<file path="src/rtl/uart_tx_frame.sv">
// uart_tx_frame - serial UART transmitter.
// Frame: start bit (0), 8 data bits LSB first, optional parity bit, one stop
// bit (1). Each bit lasts `prescale` clocks, with 0 meaning 64 clocks.
// Configuration macro: UART_TX_HOLD_EN adds a one-entry holding buffer so
// that a byte offered mid-frame is queued and sent back-to-back. Without the
// macro, a byte offered while a frame is in progress is dropped.
module uart_tx_frame #(
    parameter int DATA_WIDTH = 8
) (
    input  logic                  clk,
    input  logic                  rst,
    input  logic [DATA_WIDTH-1:0] P_DATA,
    input  logic                  data_valid,
    input  logic [5:0]            prescale,
    input  logic                  parity_enable,
    input  logic                  parity_type,
    output logic                  TX_OUT,
    output logic                  busy,
    output logic                  ready
);

    typedef enum logic [2:0] {
        S_IDLE   = 3'd0,
        S_START  = 3'd1,
        S_DATA   = 3'd2,
        S_PARITY = 3'd3,
        S_STOP   = 3'd4
    } state_t;

    // Control state
    state_t state_q, state_d;
    logic [2:0] bit_q, bit_d;
    logic [5:0] cnt_q, cnt_d;
    logic       tx_q, tx_d;
    logic       busy_q, busy_d;

    // Frame registers: captured when a byte is launched, static for the frame
    logic [DATA_WIDTH-1:0] data_q, data_d;
    logic                  par_en_q, par_en_d;
    logic                  par_type_q, par_type_d;
    logic [5:0]            last_q, last_d;

    logic bit_end;
    logic accept;

`ifdef UART_TX_HOLD_EN
    // Holding buffer: one queued byte with its own line settings
    logic                  hold_full_q, hold_full_d;
    logic [DATA_WIDTH-1:0] hold_data_q, hold_data_d;
    logic                  hold_par_en_q, hold_par_en_d;
    logic                  hold_par_type_q, hold_par_type_d;
    logic [5:0]            hold_last_q, hold_last_d;
    logic                  stop_end;
`endif

    // Last period-counter value of a bit: P-1, where a prescale of 0 means P=64
    function automatic logic [5:0] period_last(input logic [5:0] presc);
        if (presc == 6'd0) begin
            return 6'd63;
        end
        return presc - 6'd1;
    endfunction

    // Parity bit: even parity is the XOR of the data, odd parity its inverse
    function automatic logic parity_bit(input logic [DATA_WIDTH-1:0] d,
                                        input logic                  odd);
        return odd ? ~(^d) : ^d;
    endfunction

    // Bit-period boundary and the accept decision seen by the producer
    always_comb begin
        bit_end = (cnt_q == last_q);
`ifdef UART_TX_HOLD_EN
        stop_end = (state_q == S_STOP) && bit_end;
        // A full buffer drains on the last STOP cycle, so a strobe in that
        // same cycle can take its place.
        ready    = (state_q == S_IDLE) || !hold_full_q || stop_end;
`else
        ready    = (state_q == S_IDLE);
`endif
        accept   = data_valid && ready;
    end

    // Next-state, counters, frame capture and registered line level
    always_comb begin
        state_d    = state_q;
        bit_d      = bit_q;
        cnt_d      = cnt_q;
        data_d     = data_q;
        par_en_d   = par_en_q;
        par_type_d = par_type_q;
        last_d     = last_q;
        tx_d       = 1'b1;
        busy_d     = 1'b0;
`ifdef UART_TX_HOLD_EN
        hold_full_d     = hold_full_q;
        hold_data_d     = hold_data_q;
        hold_par_en_d   = hold_par_en_q;
        hold_par_type_d = hold_par_type_q;
        hold_last_d     = hold_last_q;
`endif

        // The period counter runs in every active state and wraps at P-1
        if (state_q != S_IDLE) begin
            cnt_d = bit_end ? 6'd0 : cnt_q + 6'd1;
        end

        case (state_q)
            S_IDLE: begin
                if (accept) begin
                    state_d    = S_START;
                    bit_d      = 3'd0;
                    cnt_d      = 6'd0;
                    data_d     = P_DATA;
                    par_en_d   = parity_enable;
                    par_type_d = parity_type;
                    last_d     = period_last(prescale);
                end
            end
            S_START: begin
                if (bit_end) begin
                    state_d = S_DATA;
                    bit_d   = 3'd0;
                end
            end
            S_DATA: begin
                if (bit_end) begin
                    if (bit_q == 3'd7) begin
                        state_d = par_en_q ? S_PARITY : S_STOP;
                        bit_d   = 3'd0;
                    end else begin
                        bit_d = bit_q + 3'd1;
                    end
                end
            end
            S_PARITY: begin
                if (bit_end) begin
                    state_d = S_STOP;
                end
            end
            S_STOP: begin
                if (bit_end) begin
                    bit_d = 3'd0;
`ifdef UART_TX_HOLD_EN
                    if (hold_full_q) begin
                        // Queued byte goes straight out with no idle cycle
                        state_d     = S_START;
                        data_d      = hold_data_q;
                        par_en_d    = hold_par_en_q;
                        par_type_d  = hold_par_type_q;
                        last_d      = hold_last_q;
                        hold_full_d = 1'b0;
                    end else if (accept) begin
                        // Empty buffer and a strobe right at the end of STOP:
                        // launch it directly rather than parking it.
                        state_d    = S_START;
                        data_d     = P_DATA;
                        par_en_d   = parity_enable;
                        par_type_d = parity_type;
                        last_d     = period_last(prescale);
                    end else begin
                        state_d = S_IDLE;
                    end
`else
                    state_d = S_IDLE;
`endif
                end
            end
            default: begin
                state_d = S_IDLE;
                bit_d   = 3'd0;
                cnt_d   = 6'd0;
            end
        endcase

`ifdef UART_TX_HOLD_EN
        // A strobe taken mid-frame is parked, except the one launched above
        if (accept && (state_q != S_IDLE) && !(stop_end && !hold_full_q)) begin
            hold_full_d     = 1'b1;
            hold_data_d     = P_DATA;
            hold_par_en_d   = parity_enable;
            hold_par_type_d = parity_type;
            hold_last_d     = period_last(prescale);
        end
`endif

        // Line level and busy follow the state being entered, so both
        // outputs change on the same edge as the state register.
        busy_d = (state_d != S_IDLE);
        case (state_d)
            S_START:  tx_d = 1'b0;
            S_DATA:   tx_d = data_d[bit_d];
            S_PARITY: tx_d = parity_bit(data_d, par_type_d);
            default:  tx_d = 1'b1;
        endcase
    end

    // Control registers with synchronous reset; reset abandons any frame
    always_ff @(posedge clk) begin
        if (rst) begin
            state_q <= S_IDLE;
            bit_q   <= 3'd0;
            cnt_q   <= 6'd0;
            tx_q    <= 1'b1;
            busy_q  <= 1'b0;
`ifdef UART_TX_HOLD_EN
            hold_full_q <= 1'b0;
`endif
        end else begin
            state_q <= state_d;
            bit_q   <= bit_d;
            cnt_q   <= cnt_d;
            tx_q    <= tx_d;
            busy_q  <= busy_d;
`ifdef UART_TX_HOLD_EN
            hold_full_q <= hold_full_d;
`endif
        end
    end

    // Frame and buffer payload; only read while the matching control is live
    always_ff @(posedge clk) begin
        data_q     <= data_d;
        par_en_q   <= par_en_d;
        par_type_q <= par_type_d;
        last_q     <= last_d;
`ifdef UART_TX_HOLD_EN
        hold_data_q     <= hold_data_d;
        hold_par_en_q   <= hold_par_en_d;
        hold_par_type_q <= hold_par_type_d;
        hold_last_q     <= hold_last_d;
`endif
    end

    assign TX_OUT = tx_q;
    assign busy   = busy_q;

endmodule

</file>
<file path="config.mk">
export PLATFORM = ihp-sg13g2
export DESIGN_NAME = uart_tx_frame
export DESIGN_NICKNAME = d
export VERILOG_FILES = /design/src/rtl/uart_tx_frame.sv
export SDC_FILE = /design/constraint.sdc
export NUM_CORES = 1
export LEC_CHECK = 0
export BUFFER_PORTS_ARGS = -buffer_cell sg13g2_buf_2
export CAP_MARGIN = 10
export CORE_MARGIN = 20
export CORE_UTILIZATION = 25
export DETAILED_ROUTE_END_ITERATION = 6
export GPL_ROUTABILITY_DRIVEN = 0
export SLEW_MARGIN = 5
export SYNTH_ARGS = -nofsm -noshare
export SYNTH_HDL_FRONTEND = slang
export SYNTH_SLANG_ARGS = --single-unit
</file>
<file path="constraint.sdc">
create_clock -name clk -period 4.7 [get_ports clk]
set_input_delay 0.47 -clock clk [delete_from_list [all_inputs] [get_ports clk]]
set_output_delay 0.47 -clock clk [all_outputs]
set_load 0.005 [all_outputs]
</file>
<file path="ihp-sg13g2_excerpts/config.mk">
# From ihp-sg13g2/config.mk (excerpt)
# A value set with ?= is a default, which the design's own settings replace.
export DONT_USE_CELLS += \
sg13g2_lgcp_1 \
sg13g2_sighold \
sg13g2_slgcp_1 \
sg13g2_dfrbp_2
export IO_PLACER_V ?= Metal2
export IO_PLACER_H ?= Metal3
export CORE_MARGIN ?= 17.5
export PLACE_DENSITY ?= 0.65
export MIN_ROUTING_LAYER    ?= Metal2
export MAX_ROUTING_LAYER    ?= Metal5
</file>
<file path="ihp-sg13g2_excerpts/tech.lef">
# From ihp-sg13g2/lef/sg13g2_tech.lef (excerpt)
LAYER Metal2
  TYPE ROUTING ;
  DIRECTION VERTICAL ;
  PITCH 0.48 ;
  WIDTH 0.20 ;
END Metal2
LAYER Metal3
  TYPE ROUTING ;
  DIRECTION HORIZONTAL ;
  PITCH 0.42 ;
  WIDTH 0.20 ;
END Metal3
LAYER Metal4
  TYPE ROUTING ;
  DIRECTION VERTICAL ;
  PITCH 0.48 ;
  WIDTH 0.20 ;
END Metal4
LAYER Metal5
  TYPE ROUTING ;
  DIRECTION HORIZONTAL ;
  PITCH 0.42 ;
  WIDTH 0.20 ;
END Metal5
# From ihp-sg13g2/lef/sg13g2_stdcell.lef (excerpt)
SITE CoreSite
  CLASS CORE ;
  SIZE 0.48 BY 3.78 ;
END CoreSite
</file>
<file path="ihp-sg13g2_excerpts/setRC.tcl">
# From ihp-sg13g2/setRC.tcl (excerpt)
# kohm/um and pF/um, for estimates until the routed wires are extracted.
set_layer_rc -layer Metal2 -resistance 2.53519E-03 -capacitance 1.69121E-04
set_layer_rc -layer Metal3 -resistance 1.54329E-03 -capacitance 1.82832E-04
set_layer_rc -layer Metal4 -resistance 6.31424E-04 -capacitance 1.66454E-04
set_layer_rc -layer Metal5 -resistance 6.84051E-04 -capacitance 8.57431E-05
set_wire_rc -signal -resistance 2.07259E-03 -capacitance 1.73072E-04
set_wire_rc -clock -resistance 2.48603E-03 -capacitance 1.44812E-04
</file>
<file path="ihp-sg13g2_excerpts/cells.lib">
/* An excerpt, not the whole library; the values are those that the flow read. It holds, for a
   selection of cell families, the type with the most total area after synthesis of run 1. Some
   cells of the worst setup path after layout of run 1 are included. Delay tables are given for some
   arcs of that path, cut to the rows and columns near its slews and loads. Everything else is left
   out. */
/* ihp-sg13g2/lib/sg13g2_stdcell_typ_1p20V_25C.lib */
library (sg13g2_stdcell_typ_1p20V_25C) {
  delay_model : table_lookup;
  capacitive_load_unit (1,pf);
  leakage_power_unit : "1pW";
  time_unit : "1ns";
  voltage_unit : "1V";
  nom_temperature : 25;
  nom_voltage : 1.2;
  operating_conditions (sg13g2_stdcell_typ_1p20V_25C) {
    process : 1;
    temperature : 25;
    voltage : 1.2;
  }
  lu_table_template (TIMING_DELAY_7x7ds1) {
    variable_1 : input_net_transition;
    variable_2 : total_output_net_capacitance;
  }
  cell (sg13g2_buf_1) {
    area : 7.2576;
    pin (X) {
      direction : "output";
      function : "A";
      timing () {
        related_pin : "A";
        timing_sense : positive_unate;
        timing_type : combinational;
        cell_fall (TIMING_DELAY_7x7ds1) {
          index_1 ("0.0186, 0.0966, 0.174");
          index_2 ("0.001, 0.0234, 0.039, 0.0648");
          values ( \
            "0.0526983, 0.107891, 0.142774, 0.200168", \
            "0.0854813, 0.142136, 0.177085, 0.234525", \
            "0.105421, 0.163464, 0.198522, 0.256115" \
          );
        }
      }
    }
    pin (A) {
      direction : "input";
      capacitance : 0.00226339;
      rise_capacitance : 0.00229273;
      fall_capacitance : 0.00223405;
    }
  }
  cell (sg13g2_dfrbpq_1) {
    area : 48.9888;
    cell_leakage_power : 510.516;
    pin (Q) {
      direction : "output";
      function : "IQ";
    }
    pin (CLK) {
      direction : "input";
      capacitance : 0.00276968;
      rise_capacitance : 0.00296935;
      fall_capacitance : 0.00253673;
    }
    pin (D) {
      direction : "input";
      capacitance : 0.00141962;
      rise_capacitance : 0.00140953;
      fall_capacitance : 0.00142972;
    }
    pin (RESET_B) {
      direction : "input";
      capacitance : 0.00508666;
      rise_capacitance : 0.00509659;
      fall_capacitance : 0.00507838;
    }
    ff (IQ,IQN) {
      clear : "RESET_B'";
      clocked_on : "CLK";
      next_state : "D";
    }
  }
  cell (sg13g2_inv_4) {
    area : 10.8864;
    pin (Y) {
      direction : "output";
      function : "!(A)";
      timing () {
        related_pin : "A";
        timing_sense : negative_unate;
        timing_type : combinational;
        cell_rise (TIMING_DELAY_7x7ds1) {
          index_1 ("0.0186, 0.0966, 0.174");
          index_2 ("0.001, 0.0936, 0.156");
          values ( \
            "0.01671, 0.0844096, 0.127816", \
            "0.031066, 0.126824, 0.17191", \
            "0.0379709, 0.16034, 0.210845" \
          );
        }
      }
    }
    pin (A) {
      direction : "input";
      capacitance : 0.0112211;
      rise_capacitance : 0.0114223;
      fall_capacitance : 0.0110198;
    }
  }
  cell (sg13g2_mux2_1) {
    area : 18.144;
    cell_leakage_power : 246.339;
    pin (X) {
      direction : "output";
      function : "(!S*A0)+(S*A1)";
    }
    pin (A0) {
      direction : "input";
      capacitance : 0.00278055;
      rise_capacitance : 0.00282301;
      fall_capacitance : 0.00273808;
    }
    pin (A1) {
      direction : "input";
      capacitance : 0.00288461;
      rise_capacitance : 0.0029269;
      fall_capacitance : 0.00284232;
    }
    pin (S) {
      direction : "input";
      capacitance : 0.00505031;
      rise_capacitance : 0.00509659;
      fall_capacitance : 0.00500403;
    }
  }
  cell (sg13g2_nand2_1) {
    area : 7.2576;
    cell_leakage_power : 81.2456;
    pin (Y) {
      direction : "output";
      function : "!(A*B)";
    }
    pin (A) {
      direction : "input";
      capacitance : 0.00288593;
      rise_capacitance : 0.00292764;
      fall_capacitance : 0.00284422;
    }
    pin (B) {
      direction : "input";
      capacitance : 0.00297812;
      rise_capacitance : 0.00309603;
      fall_capacitance : 0.0028602;
    }
  }
  cell (sg13g2_nand2_2) {
    area : 10.8864;
    pin (Y) {
      direction : "output";
      function : "!(A*B)";
      timing () {
        related_pin : "B";
        timing_sense : negative_unate;
        timing_type : combinational;
        cell_fall (TIMING_DELAY_7x7ds1) {
          index_1 ("0.0186, 0.0966, 0.174");
          index_2 ("0.001, 0.0468");
          values ( \
            "0.0335398, 0.133185", \
            "0.0573555, 0.170153", \
            "0.0707263, 0.201703" \
          );
        }
      }
    }
    pin (A) {
      direction : "input";
      capacitance : 0.00559162;
      rise_capacitance : 0.00568422;
      fall_capacitance : 0.00549903;
    }
    pin (B) {
      direction : "input";
      capacitance : 0.00571313;
      rise_capacitance : 0.00595231;
      fall_capacitance : 0.00547395;
    }
  }
  cell (sg13g2_nor2_1) {
    area : 7.2576;
    pin (Y) {
      direction : "output";
      function : "!(A+B)";
      timing () {
        related_pin : "A";
        timing_sense : negative_unate;
        timing_type : combinational;
        cell_rise (TIMING_DELAY_7x7ds1) {
          index_1 ("0.0966, 0.174");
          index_2 ("0.001, 0.0234");
          values ( \
            "0.0656106, 0.20404", \
            "0.078468, 0.231196" \
          );
        }
      }
    }
    pin (A) {
      direction : "input";
      capacitance : 0.00304068;
      rise_capacitance : 0.00301218;
      fall_capacitance : 0.00306918;
    }
    pin (B) {
      direction : "input";
      capacitance : 0.00291906;
      rise_capacitance : 0.00299277;
      fall_capacitance : 0.00284534;
    }
  }
  cell (sg13g2_xnor2_1) {
    area : 14.5152;
    cell_leakage_power : 194.767;
    pin (Y) {
      direction : "output";
      function : "!(A^B)";
    }
    pin (A) {
      direction : "input";
      capacitance : 0.00562179;
      rise_capacitance : 0.00565498;
      fall_capacitance : 0.0055886;
    }
    pin (B) {
      direction : "input";
      capacitance : 0.00508831;
      rise_capacitance : 0.00510961;
      fall_capacitance : 0.00506701;
    }
  }
}
</file>
## Cells and area after synthesis of run 1, for the excerpt's cell types

Cells by type:

| cell type | count | total area (um2) |
|---|---|---|
| dfrbpq_1 | 30 | 1469.7 |
| xnor2_1 | 17 | 246.8 |
| mux2_1 | 11 | 199.6 |
| nand2_1 | 20 | 145.2 |
| nor2_1 | 14 | 101.6 |
| nand2_2 | 2 | 21.8 |
| buf_1 | 2 | 14.5 |
| inv_4 | 1 | 10.9 |
| types not in the excerpt (27) | 99 | 1035.9 |
| total | 196 | 3245.8 |

## Cell delays on the worst setup path of the routed design of run 1

With extracted wires. A load is pins plus wire; the timer also models wire resistance, so a delay can differ from the table's value at that load.

| launch | value |
|---|---|
| kind | register to register |
| launch clock arrival | 0.2202 ns |

Arc by arc:

| cell type | arc | edges | wire delay to the input (ns) | slew at the input (ns) | fanout | output load (pF) | arc delay (ns) |
|---|---|---|---|---|---|---|---|
| dfrbpq_1 | CLK->Q | rise->fall | 0.0000 | 0.0340 | 8 | 0.0392 | 0.2513 |
| nor2_1 | A->Y | fall->rise | 0.0006 | 0.1250 | 3 | 0.0113 | 0.1367 |
| nand2_1 | B->Y | rise->fall | 0.0000 | 0.1194 | 4 | 0.0238 | 0.1757 |
| inv_4 | A->Y | fall->rise | 0.0001 | 0.1472 | 4 | 0.0213 | 0.0603 |
| nand2_2 | B->Y | rise->fall | 0.0003 | 0.0483 | 5 | 0.0321 | 0.1130 |
| buf_1 | A->X | fall->fall | 0.0003 | 0.1110 | 7 | 0.0281 | 0.1565 |
| buf_1 | A->X | fall->fall | 0.0002 | 0.0935 | 8 | 0.0453 | 0.1891 |
| mux2_1 | S->X | fall->rise | 0.0011 | 0.1452 | 2 | 0.0088 | 0.1859 |
| xnor2_1 | A->Y | rise->rise | 0.0001 | 0.0520 | 1 | 0.0057 | 0.1006 |
| xnor2_1 | B->Y | rise->rise | 0.0000 | 0.0873 | 1 | 0.0045 | 0.1071 |
| nand2_1 | B->Y | rise->fall | 0.0000 | 0.0757 | 1 | 0.0038 | 0.0658 |
| a22oi_1 | B1->Y | fall->rise | 0.0000 | 0.0473 | 1 | 0.0022 | 0.0756 |

| end of the path | value |
|---|---|
| arrival | 1.8408 ns |
| data required time | 4.7956 ns |
| path slack | 2.9549 ns |

==> summary.txt, run 1 <==
GRT
  – Initial antenna violation count: 0
  – Remaining Overflow, GRT: 0
  – First-pass GRT wire length: 8942 um
  – Gr usage total: 0.03418
  – Pin count of the biggest net entering global routing: 9
  – Number of global-route vias before repair: 1499

Synth
  – Post-synthesis sequential area ratio: 0.4528
  – Syn Inst Count: 196
  – Synth Cell Area: 0.003246 mm^2
  – YS warnings: 1
  – Dominant cell type by area after synthesis: dfrbpq_1
  – Netlist cell types: 35
  – Largest cells by area after synthesis: dfrbpq_1 (45%), xnor2_1 (7.6%), mux2_1 (6.1%), nand2_1 (4.5%), xor2_1 (4.5%)
  – #FFs+latches synth: 30
  – Ys flop type: dfrbpq_1
  – Synth Area per Inst: 16.56 um^2
  – Commonest cells post-synth: dfrbpq_1 (30), nand2_1 (20), xnor2_1 (17), nor2_1 (14), o21ai_1 (14)
  – Share of Yosys cell area claimed by the top area cell type: 0.4528
  – Most common cell in the netlist: dfrbpq_1

Timing
  – RSZ-0062 raised after global routing: false
  – Fin. Hold Viols: 0
  – Worst Clk Skew: 0.002832 ns
  – Worst slew margin: 0.9031
  – Final period utilization: 0.3713
  – Period minus WS final: 1.745 ns
  – Worst-Margin Slew: 0.2429 ns
  – Setup TNS: 0 ns
  – Pins over their fanout limit: 0
  – Slew Limit Fails: 0
  – Endpoints failing setup: 0
  – Highest Clock Rate: 573.0 MHz

Hold path
  – Hold wc startpoint: last_q[5]$_SDFFCE_PP1P_
  – Hold Path End: last_q[5]$_SDFFCE_PP1P_
  – Worst hold path type: flip-flop to flip-flop
  – WHS Path Cells: 2

Setup path
  – Worst-path fanout max: 8
  – Crit-path leading delay family: simple AND/OR/NAND/NOR gates
  – Worst R2R Start: state_q[0]$_SDFF_PP0_
  – Crit. Startpoint: state_q[0]$_SDFF_PP0_
  – Slowest stage cell, crit path: dfrbpq_1
  – Crit path cell chain: nor2_1, nand2_1, inv_4, nand2_2, buf_1, buf_1, mux2_1, xnor2_1, xnor2_1, nand2_1, a22oi_1
  – Slowest stage delay, CP: 0.25 ns
  – Worst Reg2Reg Path Length in Cells: 11
  – R2r setup slk: 2.95 ns
  – Critical Path RT: 4.80 ns
  – Critical Path AT: 1.84 ns
  – Worst setup EP type: flip-flop
  – R2r endpoint: TX_OUT$_SDFF_PP1_
  – Buf/Inv on CP: 3
  – Critical path type: flip-flop to flip-flop
  – Startpoint types: flip-flop

Route
  – Final wirelength: 5459 um
  – Via count: 1426
  – Per-cell routed wire length: 21.16 um
  – Iteration-0 DRC count of the detailed router: 32
  – Routed Antenna Nets: 0
  – Pre-antenna DRT Iters: 4
  – # DRC: 0
  – DR vias/cell: 5.527

Clock tree
  – Clock-pin slew on the worst setup and hold paths: 0.04 ns
  – H-tree levels: 3
  – CTS hold repair buffers: 0
  – Deepest clock path buffer count: 2
  – CTS buffer count: 9
  – CTS Root Cell: buf_4
  – Post-CTS Resized: 0
  – CTS tree: done
  – Total clock sinks: 30
  – Clock Latency Late Sink: 0.22 ns
  – Post-CTS Setup Inserts: 0

Power
  – Leak Pwr: 556.9 nW
  – Worst VDD drop: 1255 uV
  – Seq pwr share: 0.623
  – Clock power frac: 0.205
  – Psw: 128.4 uW
  – Cell Pwr Density: 168.1 mW/mm^2
  – Internal: 508.3 uW
  – Switching Share: 0.2015
  – Combinational power share: 0.173

Placement
  – Inst Count DP: 247
  – Port bufs: 21
  – Placed wire-length estimate: 4513 um

Final layout
  – Layout fillers: 830
  – Layout Nets: 277
  – Share of cells above drive strength 1: 0.1473
  – Antenna cells: 0
  – Fin cells: 258
  – Syn-to-layout area delta: 16.83%

Floorplanning
  – FP Rows: 29
  – Die height: 153.9 um
  – Core Box Area: 0.01247 mm^2
  – # IOs: 22
  – Initial Utilization: 0.2603
  – # Taps: 0
  – Die width: 153.9 um
  – Full die area: 0.02370 mm^2

Job
  – # Max-Cap Violations: 0

Outcome
  – Status: finished, final reports clean
how the worst max path moves through the flow:
stage	to	depth (start not counted)
floorplan	TX_OUT$_SDFF_PP1_	8
global placement	TX_OUT$_SDFF_PP1_	9
detailed placement	TX_OUT$_SDFF_PP1_	9
CTS	TX_OUT$_SDFF_PP1_	11
global route	TX_OUT$_SDFF_PP1_	9
finish	TX_OUT$_SDFF_PP1_	11
tightest hold or removal path: cells and delay by family (launching register included):
kind            cells  cell delay, ns
simple gates        1            0.04
flops               1            0.18
compound gates      1            0.04
flip-flops by register name, summed over array words and instances (netlist names):
register,count
par_en_q,1
cnt_q,6
busy,1
TX_OUT,1
last_q,6
bit_q,3
par_type_q,1
state_q,3
data_q,8
cell families after synthesis:
family	share of synthesized area
simple gates	0.2225
compound gates	0.1095
flops	0.4528
xor+xnor	0.1207
buf+inv	0.03074
mux	0.06149
other cells	0.002236
cell type report:
cell class,count,area (um^2),area share
multi-input cells,150,1669,0.4402
flip-flops and latches,30,1470,0.3876
inverters,11,67.13,0.01770
repair buffers,26,226.8,0.05981
tie cells,30,217.7,0.05742
clock inverters,2,10.89,0.002871
clock buffers,9,130.6,0.03445
power groups by stage:
stage	Clock [mW]	Sequential, mW	Combinational (mW)
2_1_floorplan	0	0.396	0.0875
3_3_place_gp	0	0.400	0.110
3_5_place_dp	0	0.401	0.111
4_1_cts	0.135	0.398	0.111
5_1_grt	0.144	0.400	0.124
6_report	0.130	0.397	0.110
per-stage QoR:
stage	instance area (um^2)	util	power [mW]	hold slack (ns)	setup slack (ns)
4_1_cts	3792	0.3041	0.6436	0.2981	2.938
6_report	3792	0.3041	0.6373	0.2920	2.955
3_5_place_dp	3651	0.2927	0.5119	0.2879	2.958
3_3_place_gp	3651	0.2927	0.5101	0.2846	2.979
5_1_grt	3792	0.3041	0.6680	0.3052	2.803
2_1_floorplan	3456	-	0.4832	0.2701	3.162
per-layer routing:
| metal | routed length [um] | vias up | global-route usage |
|---|---|---|---|
| Metal5 | 0 | - | 0 |
| Metal4 | 52 | 0 | 0 |
| Metal3 | 2475 | 14 | 0.05729 |
| Metal2 | 2930 | 615 | 0.08228 |
| Metal1 | - | 797 | - |
placed cells by master, fill, tap and decap left out, types with 2 or more instances in the layout:
cell type,instances
and4_1,3
nor2_1,14
nand4_1,2
or4_1,2
or3_1,2
nand2_1,20
nor2b_1,6
tiehi,30
xor2_1,10
o21ai_1,14
a21oi_1,9
a22oi_1,3
buf_1,5
buf_4,9
dfrbpq_1,30
and2_1,5
a221oi_1,6
mux2_1,11
nand2b_1,2
buf_2,21
or2_1,4
nand3_1,6
nand2_2,2
inv_1,11
xnor2_1,17
nor3_1,4
(Power assumes the default switching activity.)
==> inputs of run 2 (changes only) <==
==> constraint.sdc (replaced) <==
create_clock -name clk -period 1.5 [get_ports clk]
set_input_delay 0.15 -clock clk [delete_from_list [all_inputs] [get_ports clk]]
set_output_delay 0.15 -clock clk [all_outputs]
set_load 0.005 [all_outputs]
==> summary.txt, run 2 (same netlist as run 1, synthesis figures left out) <==
Timing
  – Worst Clk Skew: 0.006287 ns
  – RSZ-0062 raised after global routing: true
  – Final period utilization: 0.9671
  – Highest Clock Rate: 689.4 MHz
  – Worst slew margin: 0.9199
  – Slew Limit Fails: 0
  – Endpoints failing setup: 0
  – Period minus WS final: 1.451 ns
  – Worst-Margin Slew: 0.2008 ns
  – Pins over their fanout limit: 0
  – Fin. Hold Viols: 0

Setup path
  – Crit. Startpoint: last_q[5]$_SDFFCE_PP1P_
  – Worst R2R Start: last_q[5]$_SDFFCE_PP1P_
  – Critical Path AT: 1.55 ns
  – Crit-path leading delay family: simple AND/OR/NAND/NOR gates
  – Critical Path RT: 1.60 ns
  – Most frequent CP cell: buf_2
  – Slowest stage delay, CP: 0.18 ns
  – Crit path cell chain: xor2_1, nor4_2, buf_2, buf_2, nand3_1, a221oi_1, or3_1, nand2b_1, or2_1, a22oi_1
  – Worst-path fanout max: 7
  – Worst setup EP type: flip-flop
  – Slowest stage cell, crit path: dfrbpq_1
  – Buf/Inv on CP: 2
  – Critical path type: flip-flop to flip-flop
  – Startpoint types: flip-flop

Route
  – Via count: 1535
  – Routed Antenna Nets: 0
  – Final wirelength: 5726 um
  – Iteration-0 DRC count of the detailed router: 55
  – Pre-antenna DRT Iters: 4
  – # DRC: 0
  – DR vias/cell: 5.443
  – Per-cell routed wire length: 20.30 um

GRT
  – First-pass GRT wire length: 9237 um
  – Gr usage total: 0.03535
  – Initial antenna violation count: 0
  – Remaining Overflow, GRT: 0
  – Number of global-route vias before repair: 1580
  – Pin count of the biggest net entering global routing: 9

Hold path
  – Worst hold path type: input pin to flip-flop
  – Hold wc startpoint: prescale[0]

Power
  – Power Total: 2.090 mW
  – Worst VDD drop: 6422 uV
  – Psw: 440.8 uW
  – Leak Pwr: 540.6 nW
  – Seq pwr share: 0.595
  – Cell Pwr Density: 521.2 mW/mm^2
  – Switching Share: 0.2109
  – Internal: 1.649 mW
  – Combinational power share: 0.182
  – Clock power frac: 0.223

Clock tree
  – CTS buffer count: 9
  – Clock Latency Late Sink: 0.23 ns
  – H-tree levels: 3
  – Deepest clock path buffer count: 2
  – Clock-pin slew on the worst setup and hold paths: 0.04 ns
  – CTS Root Cell: buf_4
  – CTS hold repair buffers: 0
  – CTS tree: done
  – Total clock sinks: 30

Floorplanning
  – # IOs: 22
  – FP Rows: 29
  – Initial Utilization: 0.2603
  – Die width: 153.9 um
  – # Taps: 0
  – Full die area: 0.02370 mm^2
  – Core Box Area: 0.01247 mm^2
  – Die height: 153.9 um

Outcome
  – Status: finished, final reports clean

Final layout
  – Max FFs per register: 8
  – Syn-to-layout area delta: 23.53%
  – Design area: 0.004010 mm^2
  – Commonest non-fill, non-tap cell in the layout: tiehi
  – Antenna cells: 0
  – Layout Nets: 296
  – Biggest regs: data_q x8, cnt_q x6, last_q x6
  – Layout fillers: 845
  – Commonest non-fill, non-tap cells in the layout: tiehi (30), dfrbpq_1 (26), buf_1 (26)
  – Largest Register: data_q
  – Share of cells above drive strength 1: 0.1844

Placement
  – Post-DP Area: 0.003761 mm^2
  – Port bufs: 21
  – Placed wire-length estimate: 4485 um

Job
  – # Max-Cap Violations: 0
## run 2: cell types whose count changed in the layout (fill, tap and decap cells not counted), sizes merged
cell  before  now
buf       35   59
## run 2: final cells by class
type                            instances  area [um^2]  share of cell area
Inverter                               11        67.13             0.01674
Sequential cell                        30         1477              0.3683
Multi-Input combinational cell        150         1700              0.4240
Timing Repair Buffer                   45        370.1             0.09231
Clock buffer                           14        166.9             0.04163
Clock inverter                          2        10.89            0.002715
Tie cell                               30        217.7             0.05430
## run 2: path summary, 6_finish.rpt
kind                                                end  slack (ns)  cells past startpoint
worst max register to register        TX_OUT$_SDFF_PP1_        0.05                     10
worst max-delay path                  TX_OUT$_SDFF_PP1_        0.05                     10
worst min register to register  last_q[4]$_SDFFCE_PP1P_        0.29                      2
worst min-delay path            last_q[0]$_SDFFCE_PP1P_        0.10                      2
## run 2: power by group through the flow
stage | clock, mW | combinational [mW] | sequential, mW
3_3_place_gp | 0 | 0.362 | 1.25
2_1_floorplan | 0 | 0.274 | 1.24
3_5_place_dp | 0 | 0.368 | 1.25
6_report | 0.465 | 0.381 | 1.24
5_1_grt | 0.517 | 0.424 | 1.25
4_1_cts | 0.480 | 0.377 | 1.24
## run 2: routing by layer
layer	vias up	routed length, um	track usage
Metal5	-	5	0
Metal2	660	3110	0.09119
Metal4	2	163	0
Metal1	839	-	-
Metal3	34	2446	0.05464
## run 2: metrics by stage
step / TNS, ns / util / hold slack [ns] / setup slack, ns / std cells
CTS: 0 / 0.3172 / 0.09845 / 0.01589 / 279
finish: 0 / 0.3215 / 0.1037 / 0.04940 / 282
detailed placement: -0.03181 / 0.3016 / 0.2857 / -0.03181 / 262
global route: -0.04591 / 0.3215 / 0.08734 / -0.04591 / 282
floorplan: -0.02930 / - / 0.2027 / -0.02930 / 225
global placement: -0.01837 / 0.3016 / 0.2864 / -0.01837 / 262
## run 2: what timing repair did
item,4_1_cts,5_1_grt
endpoints found under the setup margin,2,11
pin swaps,1,6
endpoints found under the hold margin,0,0
setup buffers,1,3
gates resized for setup,2,10
==> inputs of run 3 (changes only) <==
--- a/config.mk
+++ b/config.mk
@@ -5,6 +5,7 @@
 export SDC_FILE = /design/constraint.sdc
 export NUM_CORES = 1
 export LEC_CHECK = 0
+export ABC_AREA = 1
 export BUFFER_PORTS_ARGS = -buffer_cell sg13g2_buf_2
 export CAP_MARGIN = 10
 export CORE_MARGIN = 20
==> summary.txt, run 3 <==
Setup path
  – R2r endpoint: TX_OUT$_SDFF_PP1_
  – Startpoint types: flip-flop
  – Worst setup EP type: flip-flop
  – Critical Path RT: 1.61 ns
  – Critical Path AT: 1.59 ns
  – Worst Reg2Reg Path Length in Cells: 17
  – Crit path cell chain: inv_1, nor2_1, nor2_1, nand2_1, nor2_2, nand2_2, nand2_1, nand3_1, buf_2, nand2_2, nand2_1, nand3_1, nand3_1, nand3_1, nand2_1, nand2_1, nand2_1
  – Critical path type: flip-flop to flip-flop
  – R2r setup slk: 0.02 ns
  – Worst-path fanout max: 6
  – Slowest stage cell, crit path: dfrbpq_1
  – Slowest stage delay, CP: 0.20 ns
  – Most frequent CP cell: nand2_1
  – Worst R2R Start: cnt_q[2]$_SDFF_PP0_

Final layout
  – Layout fillers: 823
  – Biggest regs: data_q x8, cnt_q x6, last_q x6
  – Commonest non-fill, non-tap cells in the layout: inv_1 (36), nor2_1 (34), tiehi (30)
  – Design area: 0.003872 mm^2
  – Syn-to-layout area delta: 22.93%
  – Share of cells above drive strength 1: 0.1830
  – Largest Register: data_q
  – Final Core Density: 0.3271
  – Max FFs per register: 8
  – Commonest non-fill, non-tap cell in the layout: inv_1
  – Fin cells: 306
  – Layout Nets: 325
  – Antenna cells: 0

GRT
  – Gr usage total: 0.03338
  – Remaining Overflow, GRT: 0
  – First-pass GRT wire length: 8596 um
  – Pin count of the biggest net entering global routing: 9
  – Initial antenna violation count: 0
  – Number of global-route vias before repair: 1515

Timing
  – Setup TNS: 0 ns
  – Worst-Margin Slew: 0.2181 ns
  – Highest Clock Rate: 675.6 MHz
  – Final WS setup: 0.01984 ns
  – Period minus WS final: 1.480 ns
  – Hold_ws: 0.08223 ns
  – Endpoints failing setup: 0
  – Final period utilization: 0.9868
  – Worst slew margin: 0.9130
  – Pins over their fanout limit: 0
  – Worst Clk Skew: 0.003535 ns
  – Fin. Hold Viols: 0
  – RSZ-0062 raised after global routing: true
  – Slew Limit Fails: 0

Placement
  – DP Worst Slack: -0.002703 ns
  – Inst Count DP: 289
  – Post-DP Area: 0.003652 mm^2
  – Port bufs: 21
  – Placed wire-length estimate: 4326 um

Route
  – Routed Antenna Nets: 0
  – DR WL Metal3: 2284 um
  – # DRC: 0
  – Via count: 1503
  – Metal2 WL: 3020 um
  – Iteration-0 DRC count of the detailed router: 55
  – DR vias/cell: 4.912
  – Final wirelength: 5464 um
  – Per-cell routed wire length: 17.86 um
  – Pre-antenna DRT Iters: 4
  – Metal4 WL: 158 um

Floorplanning
  – FP Rows: 28
  – Core Box Area: 0.01184 mm^2
  – Full die area: 0.02318 mm^2
  – Initial Utilization: 0.2661
  – Die height: 152.2 um
  – # Taps: 0
  – # IOs: 22
  – Die width: 152.2 um

Synth
  – Post-synthesis sequential area ratio: 0.4666
  – Ys flop type: dfrbpq_1
  – YS warnings: 1
  – Synth Area per Inst: 14.12 um^2
  – Synth Cell Area: 0.003150 mm^2
  – Commonest cells post-synth: nor2_1 (35), inv_1 (34), dfrbpq_1 (30), nand2_1 (25), o21ai_1 (14)
  – Largest cells by area after synthesis: dfrbpq_1 (47%), nor2_1 (8.1%), inv_1 (5.9%), nand2_1 (5.8%), xnor2_1 (5.5%)
  – Netlist cell types: 26
  – #FFs+latches synth: 30
  – Most common cell in the netlist: nor2_1
  – Share of Yosys cell area claimed by the top area cell type: 0.4666
  – Dominant cell type by area after synthesis: dfrbpq_1
  – Syn Inst Count: 223

Power
  – Cell Pwr Density: 482.0 mW/mm^2
  – Worst VDD drop: 3563 uV
  – Leak Pwr: 504.3 nW
  – Power Total: 1.866 mW

Hold path
  – WHS Path Cells: 2
  – Hold wc startpoint: prescale[0]
  – Hold Path End: last_q[0]$_SDFFCE_PP1P_
  – Worst hold path type: input pin to flip-flop

Clock tree
  – CTS tree: done
  – Total clock sinks: 30
  – Deepest clock path buffer count: 2
  – Clock Latency Late Sink: 0.22 ns
  – CTS Root Cell: buf_4
  – Clock-pin slew on the worst setup and hold paths: 0.04 ns
  – H-tree levels: 3
  – CTS buffer count: 9

Outcome
  – Status: finished, final reports clean

Job
  – # Max-Cap Violations: 0
run 3: layout make-up:
type	instances	area, um^2	area share
Sequential cell	30	1475	0.3810
Multi-Input combinational cell	154	1459	0.3768
Timing Repair Buffer	46	386.5	0.09981
Tie cell	30	217.7	0.05623
Inverter	35	192.3	0.04967
Clock buffer	9	130.6	0.03374
Clock inverter	2	10.89	0.002812
run 3: worst max-delay path by stage:
stage	cells past startpoint	from	end
after floorplan	13	state_q[0]$_SDFF_PP0_	TX_OUT$_SDFF_PP1_
after global placement	14	state_q[0]$_SDFF_PP0_	TX_OUT$_SDFF_PP1_
after detailed placement	14	state_q[0]$_SDFF_PP0_	TX_OUT$_SDFF_PP1_
after CTS	14	state_q[0]$_SDFF_PP0_	TX_OUT$_SDFF_PP1_
after global routing	17	cnt_q[2]$_SDFF_PP0_	TX_OUT$_SDFF_PP1_
final	17	cnt_q[2]$_SDFF_PP0_	TX_OUT$_SDFF_PP1_
run 3: cell families after synthesis:
logic type,after synthesis,share of synthesized area
flip-flops,30,0.4666
other,1,0.002304
buffers and inverters,38,0.07373
AND/OR/NAND/NOR,113,0.3099
AO/OA/AOI/OAI,25,0.07257
XOR/XNOR,15,0.06913
multiplexers,1,0.005760
run 3: metal layers:
metal | track usage | vias to the layer above | share of wire
Metal4 | 0 | 0 | 0.029
Metal3 | 0.05403 | 27 | 0.42
Metal2 | 0.08278 | 619 | 0.55
Metal1 | - | 857 | -
Metal5 | 0 | - | 0
run 3: repair_timing:
action	CTS	global route
pin swaps	1	6
resized for setup	3	5
setup endpoints to repair	1	2
setup buffers	1	5
hold buffers	0	0
run 3: power breakdown:
part           switching [mW]  internal (mW)  total [mW]
clock                   0.188          0.223       0.411
sequential             0.0208           1.16        1.18
combinational           0.145          0.130       0.275
total                   0.354           1.51        1.87
run 3: critical path, delay by kind of cell (launching register included):
family	cells	cell delay, ns
and+or+nand+nor	15	1.03
buffers and inverters	2	0.16
DFF	1	0.20
